--- config.mk ---
export PLATFORM = asap7
export DESIGN_NAME = clk_divider_prog_flat
export DESIGN_NICKNAME = d
export VERILOG_FILES = /design/src/rtl/clk_divider_prog_if.sv /design/src/rtl/clk_divider_prog.sv /design/src/flat_wrapper.sv
export SDC_FILE = /design/constraint.sdc
export NUM_CORES = 1
export LEC_CHECK = 0
export BUFFER_PORTS_ARGS = -buffer_cell BUFx2_ASAP7_75t_R
export CORE_MARGIN = 0.5
export CORE_UTILIZATION = 45
export CORNER = TC
export CTS_BUF_LIST = BUFx8_ASAP7_75t_R
export DETAILED_ROUTE_END_ITERATION = 10
export PLACE_DENSITY = 0.75
export SYNTH_ARGS = -nofsm -noshare
export SYNTH_HDL_FRONTEND = slang
export SYNTH_SLANG_ARGS = --single-unit
--- constraint.sdc ---
# times in ps, capacitances in fF
create_clock -name clk -period 340 [get_ports clk]
set_input_delay 17 -clock clk [delete_from_list [all_inputs] [get_ports clk]]
set_output_delay 17 -clock clk [all_outputs]
set_load 5 [all_outputs]
--- src/rtl/clk_divider_prog_if.sv ---
// Bundles the run request, divide factor and status outputs of clk_divider_prog.
// The controller side uses the master modport; the divider uses the slave modport.
interface clk_divider_prog_if #(
  parameter int WIDTH = 8
);
  logic             enable;
  logic [WIDTH-1:0] N;
  logic             out;
  logic             tick;
  logic             n_ack;
  logic             cfg_err;
  logic             busy;

  modport master (
    output enable,
    output N,
    input  out,
    input  tick,
    input  n_ack,
    input  cfg_err,
    input  busy
  );

  modport slave (
    input  enable,
    input  N,
    output out,
    output tick,
    output n_ack,
    output cfg_err,
    output busy
  );
endinterface

--- src/rtl/clk_divider_prog.sv ---
// Programmable integer clock divider: out = clk / N, N in 2..2^WIDTH-1.
// N and enable are taken only when idle or at the last cycle of a period,
// so a running period is always completed and out never produces a runt.
// Optional build macro CLKDIV_ODD_DUTY50_EN adds a negedge copy of the
// posedge output so odd divide factors come out at exactly 50% duty.
module clk_divider_prog #(
  parameter int WIDTH = 8
) (
  input  logic                  clk,
  input  logic                  reset_n,
  clk_divider_prog_if.slave     bus
);

  typedef enum logic {
    IDLE = 1'b0,
    RUN  = 1'b1
  } state_t;

  state_t           state_q, state_d;
  logic [WIDTH-1:0] cnt_q, cnt_d;
  logic [WIDTH-1:0] nreg_q, nreg_d;
  logic             out_p, out_p_d;
  logic             tick_q, tick_d;
  logic             n_ack_q, n_ack_d;
  logic             cfg_err_q, cfg_err_d;
  logic             start_ok;
  logic             at_boundary;
  logic [WIDTH-1:0] cnt_inc;

  // N of 0 or 1 is never used as a period; 1 is promoted to the minimum of 2.
  function automatic logic [WIDTH-1:0] clamp_n(input logic [WIDTH-1:0] n);
    return (n < WIDTH'(2)) ? WIDTH'(2) : n;
  endfunction

  assign start_ok    = bus.enable && (bus.N != '0);
  assign at_boundary = (cnt_q == (nreg_q - WIDTH'(1)));
  assign cnt_inc     = cnt_q + WIDTH'(1);

  // Next-state and next-output decode; a new period always starts with out high.
  always_comb begin
    state_d   = state_q;
    cnt_d     = cnt_q;
    nreg_d    = nreg_q;
    out_p_d   = out_p;
    tick_d    = 1'b0;
    n_ack_d   = 1'b0;
    cfg_err_d = 1'b0;
    case (state_q)
      IDLE: begin
        out_p_d = 1'b0;
        cnt_d   = '0;
        if (start_ok) begin
          state_d   = RUN;
          nreg_d    = clamp_n(bus.N);
          out_p_d   = 1'b1;
          tick_d    = 1'b1;
          n_ack_d   = 1'b1;
          cfg_err_d = (bus.N == WIDTH'(1));
        end
      end
      RUN: begin
        if (at_boundary) begin
          cnt_d = '0;
          if (start_ok) begin
            nreg_d    = clamp_n(bus.N);
            out_p_d   = 1'b1;
            tick_d    = 1'b1;
            n_ack_d   = 1'b1;
            cfg_err_d = (bus.N == WIDTH'(1));
          end else begin
            state_d = IDLE;
            out_p_d = 1'b0;
          end
        end else begin
          cnt_d   = cnt_inc;
          out_p_d = (cnt_inc < (nreg_q >> 1));
        end
      end
      default: begin
        state_d = IDLE;
        out_p_d = 1'b0;
        cnt_d   = '0;
      end
    endcase
  end

  // State, counter, period register and registered outputs.
  always_ff @(posedge clk) begin
    if (!reset_n) begin
      state_q   <= IDLE;
      cnt_q     <= '0;
      nreg_q    <= '0;
      out_p     <= 1'b0;
      tick_q    <= 1'b0;
      n_ack_q   <= 1'b0;
      cfg_err_q <= 1'b0;
    end else begin
      state_q   <= state_d;
      cnt_q     <= cnt_d;
      nreg_q    <= nreg_d;
      out_p     <= out_p_d;
      tick_q    <= tick_d;
      n_ack_q   <= n_ack_d;
      cfg_err_q <= cfg_err_d;
    end
  end

`ifdef CLKDIV_ODD_DUTY50_EN
  logic out_n;

  // Half-cycle delayed copy of out_p; ORing it stretches the high phase by 0.5 clk.
  always_ff @(negedge clk) begin
    if (!reset_n) begin
      out_n <= 1'b0;
    end else begin
      out_n <= out_p;
    end
  end

  assign bus.out = nreg_q[0] ? (out_p | out_n) : out_p;
`else
  assign bus.out = out_p;
`endif

  assign bus.tick    = tick_q;
  assign bus.n_ack   = n_ack_q;
  assign bus.cfg_err = cfg_err_q;
  assign bus.busy    = (state_q == RUN);

endmodule
--- src/flat_wrapper.sv ---
// flat-port wrapper written by rule: the top's interface ports become plain ports
module clk_divider_prog_flat 
#(
  parameter int WIDTH = 8
)
  (clk, reset_n, bus_enable, bus_N, bus_out, bus_tick, bus_n_ack, bus_cfg_err, bus_busy);
  clk_divider_prog_if #(.WIDTH(WIDTH)) bus_i ();
  input  logic clk;
  input  logic reset_n;
  input wire logic [$bits(bus_i.enable)-1:0] bus_enable;
  input wire logic [$bits(bus_i.N)-1:0] bus_N;
  output wire logic [$bits(bus_i.out)-1:0] bus_out;
  output wire logic [$bits(bus_i.tick)-1:0] bus_tick;
  output wire logic [$bits(bus_i.n_ack)-1:0] bus_n_ack;
  output wire logic [$bits(bus_i.cfg_err)-1:0] bus_cfg_err;
  output wire logic [$bits(bus_i.busy)-1:0] bus_busy;
  assign bus_i.enable = bus_enable;
  assign bus_i.N = bus_N;
  assign bus_out = bus_i.out;
  assign bus_tick = bus_i.tick;
  assign bus_n_ack = bus_i.n_ack;
  assign bus_cfg_err = bus_i.cfg_err;
  assign bus_busy = bus_i.busy;
  clk_divider_prog #(.WIDTH(WIDTH)) u_core (.clk(clk), .reset_n(reset_n), .bus(bus_i));
endmodule
==> results of run 1 <==
==> cell type report <==
| cell class | instances | area, sq um |
|---|---|---|
| well taps | 46 | 1.34 |
| flip-flops and latches | 20 | 5.83 |
| inverters | 22 | 0.962 |
| multi-input cells | 91 | 10.4 |
| clock buffers | 4 | 0.700 |
| repair buffers | 21 | 1.66 |
| fillers | 207 | 18.0 |
==> per-layer routing <==
metal / up-vias / share of wire [%]
M6: 0 / 0
M5: 0 / 1.7
M1: 520 / -
M3: 71 / 49
M7: - / 0
M4: 8 / 7.1
M2: 674 / 42
==> registers in the layout (all words and copies together), names as in the netlist <==
signal              count
u_core.bus.busy         1
u_core.bus.cfg_err      1
u_core.bus.out          1
u_core.bus.tick         1
u_core.cnt_q            8
u_core.nreg_q           8
==> cells by family after synthesis <==
family | synth area share [%]
buffers and inverters | 9.71
XOR/XNOR | 12.6
AND/OR/NAND/NOR | 23.1
flip-flops | 32.4
AO/OA/AOI/OAI | 22.2
==> cells in the final DEF, fill, tap and decap left out, types with 5 or more instances in the layout <==
master and count:
XOR2x2 9, OA211x2 13, DFFHQNx1 20, INVx1 22, AND3x1 14, AO21x1 5
BUFx2 16, OR3x1 10
==> metrics by stage <==
stage | area [sq um] | power (mW) | utilization, % | hold slack, ps
floorplan | 18.0 | 0.113 | - | 19.1
global placement | 20.2 | 0.118 | 51.8 | 40.7
detailed placement | 20.2 | 0.118 | 51.8 | 41.1
CTS | 20.9 | 0.179 | 53.8 | 9.13
global route | 20.9 | 0.184 | 53.8 | 9.76
finish | 20.9 | 0.178 | 53.8 | 8.87
==> worst max-delay path, stage by stage, from the launching register on <==
cell and delay [ps]:
DFFHQNx1 75, AND4x2 49, AND2x4 24, XNOR2x1 21, OA211x2 29, AOI21x1 18
BUFx6f 28, OR4x2 42, OA211x2 36
==> what timing repair did <==
action                                  4_1_cts  5_1_grt
endpoints found under the setup margin        0        0
gates resized for setup                       0        0
endpoints found under the hold margin         1        0
hold buffers                                  1        0
==> report_power, final <==
group | internal, mW | switching (mW)
logic | 0.0204 | 0.0183
registers | 0.0738 | 0.00391
clock network | 0.0398 | 0.0221
total | 0.134 | 0.0444
==> how the worst max path moves through the flow <==
stage	start	to	slack, ps	depth (start not counted)
3_5_place_dp	u_core.nreg_q[2]	u_core.nreg_q[1]	16	8
2_1_floorplan	u_core.nreg_q[2]	u_core.nreg_q[0]	32	8
5_1_grt	u_core.nreg_q[2]	u_core.nreg_q[1]	4	8
6_report	u_core.nreg_q[2]	u_core.nreg_q[1]	12	8
3_3_place_gp	u_core.nreg_q[2]	u_core.nreg_q[1]	21	8
4_1_cts	u_core.nreg_q[2]	u_core.nreg_q[1]	13	8
==> run metrics, run 1 <==
DRC viols 0; Worst VDD drop 2.99 mV; hold path endpoint u_core.bus.cfg_err; routed wl M4 21 um; # H-tree levels 1; most frequent cell after synthesis INVx1; M2 WL 124 um; Crit. End Element register; worst hold path startpoint bus_N[0]; DR vias 1273; total negative setup slack 0 ps; starting density of the core 46.3%; Setup WS pre-CTS 16.2 ps; Final min period 328 ps; #FFs+latches synth 20; Final Hold Viols 0; RSZ-0062 raised after global routing false; largest net degree at the start of global routing 21; Hold/Removal Path Class in -> reg; setup bufs post-CTS 0; area of the mapped netlist 18.0 sq um; CP Data Arrival Time 369 ps; M2 Track Usage GR 18.9%; chip height 7.33 um; vias in the first global route 1214; Root Driver BUFx8; routed vias/inst 6.24; max-slew violation count 0; Slew @ Worst Pin 75.4 ps; post-synth top area share 32.4%; CTS Buf Count 3; syn_area_per_cell 0.129 sq um; Worst Path Max Fanout 15; Startpoint Class register; critical path type reg -> reg; GR Layer Usage M4 1.63%; reg-to-reg slack, setup 12 ps; dpl cells 199; clock-pin transition on the worst setup and hold timing paths 15 ps; ratio of cells with drive above 1 in the final layout 38.0%; # setup viols final 0; GR Layer Usage M3 15.4%; status finished clean; RR Startpoint u_core.nreg_q[2]; DR pass1 iterations 3; # Max-Cap Violations 0; remaining antenna violation count 0; Post-synth top cells INVx1, DFFHQNx1, AND3x1; Pleak 18.0 nW; warnings from Yosys 1; global-route usage over all layers 7.78%; DIE AREA 53.7 sq um; Pwr Density 8520 mW/mm^2; CTS tree done; Final WS setup 12.0 ps; WL M3 143 um; ANT cells 0; Post-synth ARST share 0%; top post-synthesis cells by area DFFHQNx1, OA211x2, XOR2x2; core footprint 38.9 sq um; GPL Wtd Cong 0.483; Area Growth Syn to Fin 16.2%; Detailed Route Iter0 Violations 40; Top Ports 16; dominant cell type by area after synthesis DFFHQNx1; nets 170; Required @ worst endpoint 381 ps; clock net sink count 20; first-pass GRT wire length 514 um; worst-case clock buffer depth 2; die width 7.33 um; fin crit share 96.5%; dpl hpwl 231 um; relative slew slack 76.4%; Yosys cell types 31; grt ovf 0; floorplan row count 23; Layout Skew 1.89 ps; wire length per cell 1.44 um; WL final 294 um; Top FF cell, synth DFFHQNx1; sequential area share after synthesis 32.4%; worst r2r dst u_core.nreg_q[1]; Max Fclk 3.05 GHz; GRT busiest layer M2; Hold Path Stages 3; clock insertion delay at the later pin of the skew report 45 ps; Finished Layout Cells 204; Register-to-Register Path Depth 8; Synth Instances 140; post-synth net total 151; Port Buffers 15
No activity file was read; power rests on OpenSTA's default activity.
==> run 2, diff against run 1 <==
Settings changed: BUFFER_PORTS_ARGS -buffer_cell BUFx2_ASAP7_75t_R to -buffer_cell BUFx4_ASAP7_75t_R.
==> run metrics, run 2 (same netlist as run 1, synthesis figures left out) <==
Setup WS pre-CTS 8.09 ps (was 16.2 ps); Slew @ Worst Pin 81.7 ps (was 75.4 ps); die width 7.33 um (unchanged); Startpoint Class register (unchanged); M2 WL 123 um (was 124 um); Pleak 19.3 nW (was 18.0 nW); dpl hpwl 244 um (was 231 um); Required @ worst endpoint 381 ps (about the same); Detailed Route Iter0 Violations 25 (was 40); core footprint 38.9 sq um (unchanged); setup bufs post-CTS 0 (unchanged); largest net degree at the start of global routing 21 (unchanged); ratio of cells with drive above 1 in the final layout 39.8% (was 38.0%); clock net sink count 20 (unchanged); RR Startpoint u_core.nreg_q[2] (unchanged); commonest non-fill, non-tap cell in the layout INVx1 (unchanged); clock-pin transition on the worst setup and hold timing paths 16 ps (was 15 ps); M2 Track Usage GR 18.2% (was 18.9%); # H-tree levels 1 (unchanged); worst-case clock buffer depth 2 (unchanged); GPL Wtd Cong 0.474 (was 0.483); routed wl M4 17 um (was 21 um); CP Data Arrival Time 362 ps (was 369 ps); total negative setup slack 0 ps (unchanged); clock insertion delay at the later pin of the skew report 45 ps (about the same); remaining antenna violation count 0 (unchanged); max-slew violation count 0 (unchanged); GR Layer Usage M3 16.0% (was 15.4%); RSZ-0062 raised after global routing false (unchanged); nets 173 (was 170); worst r2r dst u_core.nreg_q[5] (was u_core.nreg_q[1]); Max Fclk 3.12 GHz (was 3.05 GHz); CTS tree done (unchanged); wire length per cell 1.43 um (was 1.44 um); starting density of the core 46.3% (unchanged); Hold Path Stages 2 (was 3); Worst VDD drop 3.15 mV (was 2.99 mV); relative slew slack 74.5% (was 76.4%); grt ovf 0 (unchanged); ANT cells 0 (unchanged); Final WS setup 19.0 ps (was 12.0 ps); # setup viols final 0 (unchanged); DR vias 1254 (was 1273); WL M3 153 um (was 143 um); global-route usage over all layers 7.69% (was 7.78%); fin crit share 94.4% (was 96.5%); commonest non-fill, non-tap cells in the layout INVx1, DFFHQNx1, BUFx4, AND3x1, OA211x2 (was INVx1, DFFHQNx1, BUFx2, AND3x1, OA211x2); Final Hold Viols 0 (unchanged); critical path type reg -> reg (unchanged); floorplan row count 23 (unchanged); status finished clean (unchanged); Register-to-Register Path Depth 8 (unchanged); Worst Path Max Fanout 10 (was 15); CTS Buf Count 3 (unchanged); hold path endpoint u_core.cnt_q[7] (was u_core.bus.cfg_err); chip height 7.33 um (unchanged); Final min period 321 ps (was 328 ps); # Max-Cap Violations 0 (unchanged); DR pass1 iterations 3 (unchanged); routed vias/inst 6.06 (was 6.24); Layout Skew 1.84 ps (was 1.89 ps); reg-to-reg slack, setup 19 ps (was 12 ps); Area Growth Syn to Fin 20.4% (was 16.2%); WL final 297 um (was 294 um); Hold/Removal Path Class in -> reg (unchanged); worst hold path startpoint reset_n (was bus_N[0]); DRC viols 0 (unchanged); Top Ports 16 (unchanged); Root Driver BUFx8 (unchanged); Pwr Density 8370 mW/mm^2 (was 8520 mW/mm^2); DIE AREA 53.7 sq um (unchanged); vias in the first global route 1236 (was 1214); Crit. End Element register (unchanged); GRT busiest layer M2 (unchanged); GR Layer Usage M4 1.63% (unchanged); biggest regs u_core.cnt_q: 8 flops, u_core.nreg_q: 8 flops (unchanged); first-pass GRT wire length 519 um (was 514 um); Port Buffers 15 (unchanged)
-- run 2: changes by cell type in the layout (fill, tap and decap cells not counted), sizes merged --
cell and change:
BUF +3
-- run 2: final cells by class --
| type | count | area (sq um) |
|---|---|---|
| fill | 191 | 17.2 |
| multi-input combinational | 91 | 10.5 |
| sequential | 20 | 5.83 |
| timing repair buffer | 24 | 2.36 |
| tap | 46 | 1.34 |
| inverter | 22 | 0.962 |
| clock buffer | 4 | 0.700 |
-- run 2: how the worst max path moves through the flow --
stage | start | endpoint | depth (start not counted)
final | u_core.nreg_q[2] | u_core.nreg_q[5] | 8
after global routing | u_core.nreg_q[2] | u_core.nreg_q[5] | 7
after CTS | u_core.nreg_q[2] | u_core.nreg_q[7] | 7
after detailed placement | u_core.nreg_q[2] | u_core.nreg_q[2] | 7
after global placement | u_core.nreg_q[1] | u_core.nreg_q[3] | 7
after floorplan | u_core.nreg_q[2] | u_core.nreg_q[0] | 8
-- run 2: critical path, cell delays in order, from the launching register on --
cell and delay (ps):
DFFHQNx1 67, AND4x2 47, AND2x4 24, XNOR2x1 21, OA211x2 29, AOI21x1 32
BUFx6f 32, OR3x1 28, OA211x2 35
-- run 2: stage by stage --
| step | power, mW | area, sq um | util, % | std cells | hold WS, ps |
|---|---|---|---|---|---|
| 2_1_floorplan | 0.113 | 18.0 | - | 140 | 19.1 |
| 3_3_place_gp | 0.121 | 20.9 | 53.6 | 202 | 47.0 |
| 3_5_place_dp | 0.121 | 20.9 | 53.6 | 202 | 46.6 |
| 4_1_cts | 0.182 | 21.6 | 55.6 | 207 | 11.6 |
| 5_1_grt | 0.186 | 21.7 | 55.8 | 207 | 12.4 |
| 6_report | 0.182 | 21.7 | 55.8 | 207 | 10.8 |
-- run 2: timing repair --
item	4_1_cts	5_1_grt
endpoints found under the setup margin	0	8
resized for setup	0	1
hold buffers	1	0
hold endpoints to repair	1	0
-- run 2: power breakdown --
group | internal (mW) | switching [mW]
registers | 0.0738 | 0.00369
clock network | 0.0399 | 0.0224
logic | 0.0230 | 0.0189
total | 0.137 | 0.0450
-- run 2: per-layer routing --
metal	share of wire, %	vias up
M2	41	655
M6	0	0
M5	1.0	0
M3	52	67
M7	0	-
M4	5.7	5
M1	-	527
==> run 3, diff against run 2 <==
Settings changed: CTS_CLUSTER_DIAMETER set to 25, PLACE_DENSITY 0.75 to 0.77.
Clock period 340 ps to 260 ps, I/O delays scaled along.
==> run metrics, run 3 (same netlist as run 1, synthesis figures left out) <==
CP Data Arrival Time 350 ps (was 362 ps); Final Hold Slack 6.02 ps (was 10.8 ps); Clk network pwr share 32.7% (was 34.3%); chip height 7.33 um (unchanged); switching share of power 25.1% (was 24.8%); CTS Buf Count 3 (unchanged); remaining antenna violation count 0 (unchanged); Port Buffers 15 (unchanged); largest net degree at the start of global routing 21 (unchanged); Pwr Density 10100 mW/mm^2 (was 8370 mW/mm^2); commonest non-fill, non-tap cell in the layout BUFx3 (was INVx1); Top cell by count, worst path OA211x2 (unchanged); worst r2r dst u_core.nreg_q[3] (was u_core.nreg_q[5]); Psw 0.0626 mW (was 0.0450 mW); status complete, but fails checks (was finished clean); Detailed Route Iter0 Violations 9 (was 25); fin crit share 119% (was 94.4%); sequential share of power 40.2% (was 42.7%); wire length per cell 1.49 um (was 1.43 um); Final min period 308 ps (was 321 ps); crit-path max cell delay 64 ps (was 67 ps); reg-to-reg slack, setup -48 ps (was 19 ps); Worst Path Max Fanout 7 (was 10); Slowest-stage cell, CP DFFHQNx1 (unchanged); Hold/Removal Path Class in -> reg (unchanged); # H-tree levels 1 (unchanged); core footprint 38.9 sq um (unchanged); Worst VDD drop 3.67 mV (was 3.15 mV); Critical path origin u_core.nreg_q[2] (unchanged); vias in the first global route 1393 (was 1236); failing checks setup timing; first-pass GRT wire length 584 um (was 519 um); routed vias/inst 5.98 (was 6.06); Register-to-Register Path Depth 8 (unchanged); clock-pin transition on the worst setup and hold timing paths 16 ps (about the same); biggest regs u_core.cnt_q: 8 flops, u_core.nreg_q: 8 flops (unchanged); Pleak 25.4 nW (was 19.3 nW); GPL Wtd Cong 0.479 (was 0.474); ratio of cells with drive above 1 in the final layout 49.7% (was 39.8%); clock net sink count 20 (unchanged); worst path bufs/invs 1 (unchanged); nets 205 (was 173); RSZ-0062 raised after global routing true (was false); Slew @ Worst Pin 85.8 ps (was 81.7 ps); Required @ worst endpoint 301 ps (was 381 ps); Gate power share 27.1% (was 23.1%); floorplan row count 23 (unchanged); Final WS setup -48.3 ps (was 19.0 ps); grt ovf 0 (unchanged); worst hold path startpoint reset_n (unchanged); worst setup path end u_core.nreg_q[3] (was u_core.nreg_q[5]); CP top delay family compound AO/OA/AOI/OAI gates (was simple AND/OR/NAND/NOR gates); critical path type reg -> reg (unchanged); commonest non-fill, non-tap cells in the layout BUFx3, INVx1, DFFHQNx1, BUFx4, AND3x1 (was INVx1, DFFHQNx1, BUFx4, AND3x1, OA211x2); ANT cells 0 (unchanged); Layout Skew 1.91 ps (was 1.84 ps); DIE AREA 53.7 sq um (unchanged); cell breakdown of the critical path AND4x2, AND2x4, OA211x2, OA22x2, AOI21x1, BUFx3, OR3x1, OA211x2 (was AND4x2, AND2x4, XNOR2x1, OA211x2, AOI21x1, BUFx6f, OR3x1, OA211x2); clock insertion delay at the later pin of the skew report 45 ps (about the same); Pwr Total 0.250 mW (was 0.182 mW); Crit. End Element register (unchanged); DR vias 1429 (was 1254); DRC viols 0 (unchanged); CTS tree done (unchanged); dpl hpwl 272 um (was 244 um); RR Startpoint u_core.nreg_q[2] (unchanged); DR pass1 iterations 2 (was 3); max-slew violation count 0 (unchanged); Area Growth Syn to Fin 37.6% (was 20.4%); starting density of the core 46.3% (unchanged); Max Fclk 3.24 GHz (was 3.12 GHz); # setup viols final 20 (was 0); Startpoint Class register (unchanged); Root Driver BUFx8 (unchanged); WL final 355 um (was 297 um); Internal 0.187 mW (was 0.137 mW); # Max-Cap Violations 0 (unchanged); Top Ports 16 (unchanged); Final Hold Viols 0 (unchanged); worst-case clock buffer depth 2 (unchanged); global-route usage over all layers 8.83% (was 7.69%); die width 7.33 um (unchanged); number of cells on the critical path 8 (unchanged); relative slew slack 73.2% (was 74.5%)
## run 3: routing by layer
layer  global-route usage (%)  wire length [um]  vias to the layer above
M1                          -                 -                      592
M2                       19.1               132                      768
M3                       19.7               196                       61
M4                       1.79                21                        8
M5                       1.81                 4                        0
M6                          0                 0                        0
M7                          0                 0                        -
## run 3: worst min path at each step
| stage | endpoint | cells after the start |
|---|---|---|
| CTS | u_core.cnt_q[6] | 2 |
| global route | u_core.cnt_q[1] | 2 |
| floorplan | u_core.bus.cfg_err | 1 |
| finish | u_core.cnt_q[6] | 2 |
| detailed placement | u_core.bus.cfg_err | 2 |
| global placement | u_core.bus.cfg_err | 2 |
## run 3: layout make-up
| class | count | area (sq um) |
|---|---|---|
| clock buffer | 4 | 0.700 |
| fill | 201 | 14.1 |
| inverter | 22 | 0.962 |
| multi-input combinational | 92 | 10.6 |
| sequential | 20 | 5.85 |
| tap | 46 | 1.34 |
| timing repair buffer | 55 | 5.37 |
## run 3: timing repair
item / CTS / global route
gates cloned: 0 / 1
hold buffers: 1 / 0
endpoints found under the setup margin: 20 / 20
setup buffers: 4 / 3
resized for setup: 4 / 2
pin swaps: 6 / 5
endpoints found under the hold margin: 1 / 0
## run 3: per-stage QoR
step / util, % / cell area, sq um / setup WS [ps] / std cells / setup TNS [ps]
after floorplan: - / 18.0 / -47.5 / 140 / -754
after global placement: 59.3 / 23.1 / -47.7 / 226 / -723
after detailed placement: 59.3 / 23.1 / -55.4 / 226 / -849
after CTS: 62.7 / 24.4 / -48.4 / 235 / -750
after global routing: 63.8 / 24.8 / -55.6 / 239 / -899
final: 63.8 / 24.8 / -48.3 / 239 / -769
## run 3: worst reg2reg max path, delay by kind of cell, from the launching register on
family | cells | stage delay (ps)
AO/OA/AOI/OAI | 4 | 110
AND/OR/NAND/NOR | 3 | 101
buffers and inverters | 1 | 30
flip-flops | 1 | 64
## run 3: power by group through the flow
stage / clock [mW] / sequential [mW] / combinational [mW]
after floorplan: 0 / 0.104 / 0.0439
after global placement: 0 / 0.103 / 0.0598
after detailed placement: 0 / 0.103 / 0.0612
after CTS: 0.0820 / 0.100 / 0.0650
after global routing: 0.0841 / 0.101 / 0.0699
final: 0.0817 / 0.100 / 0.0676
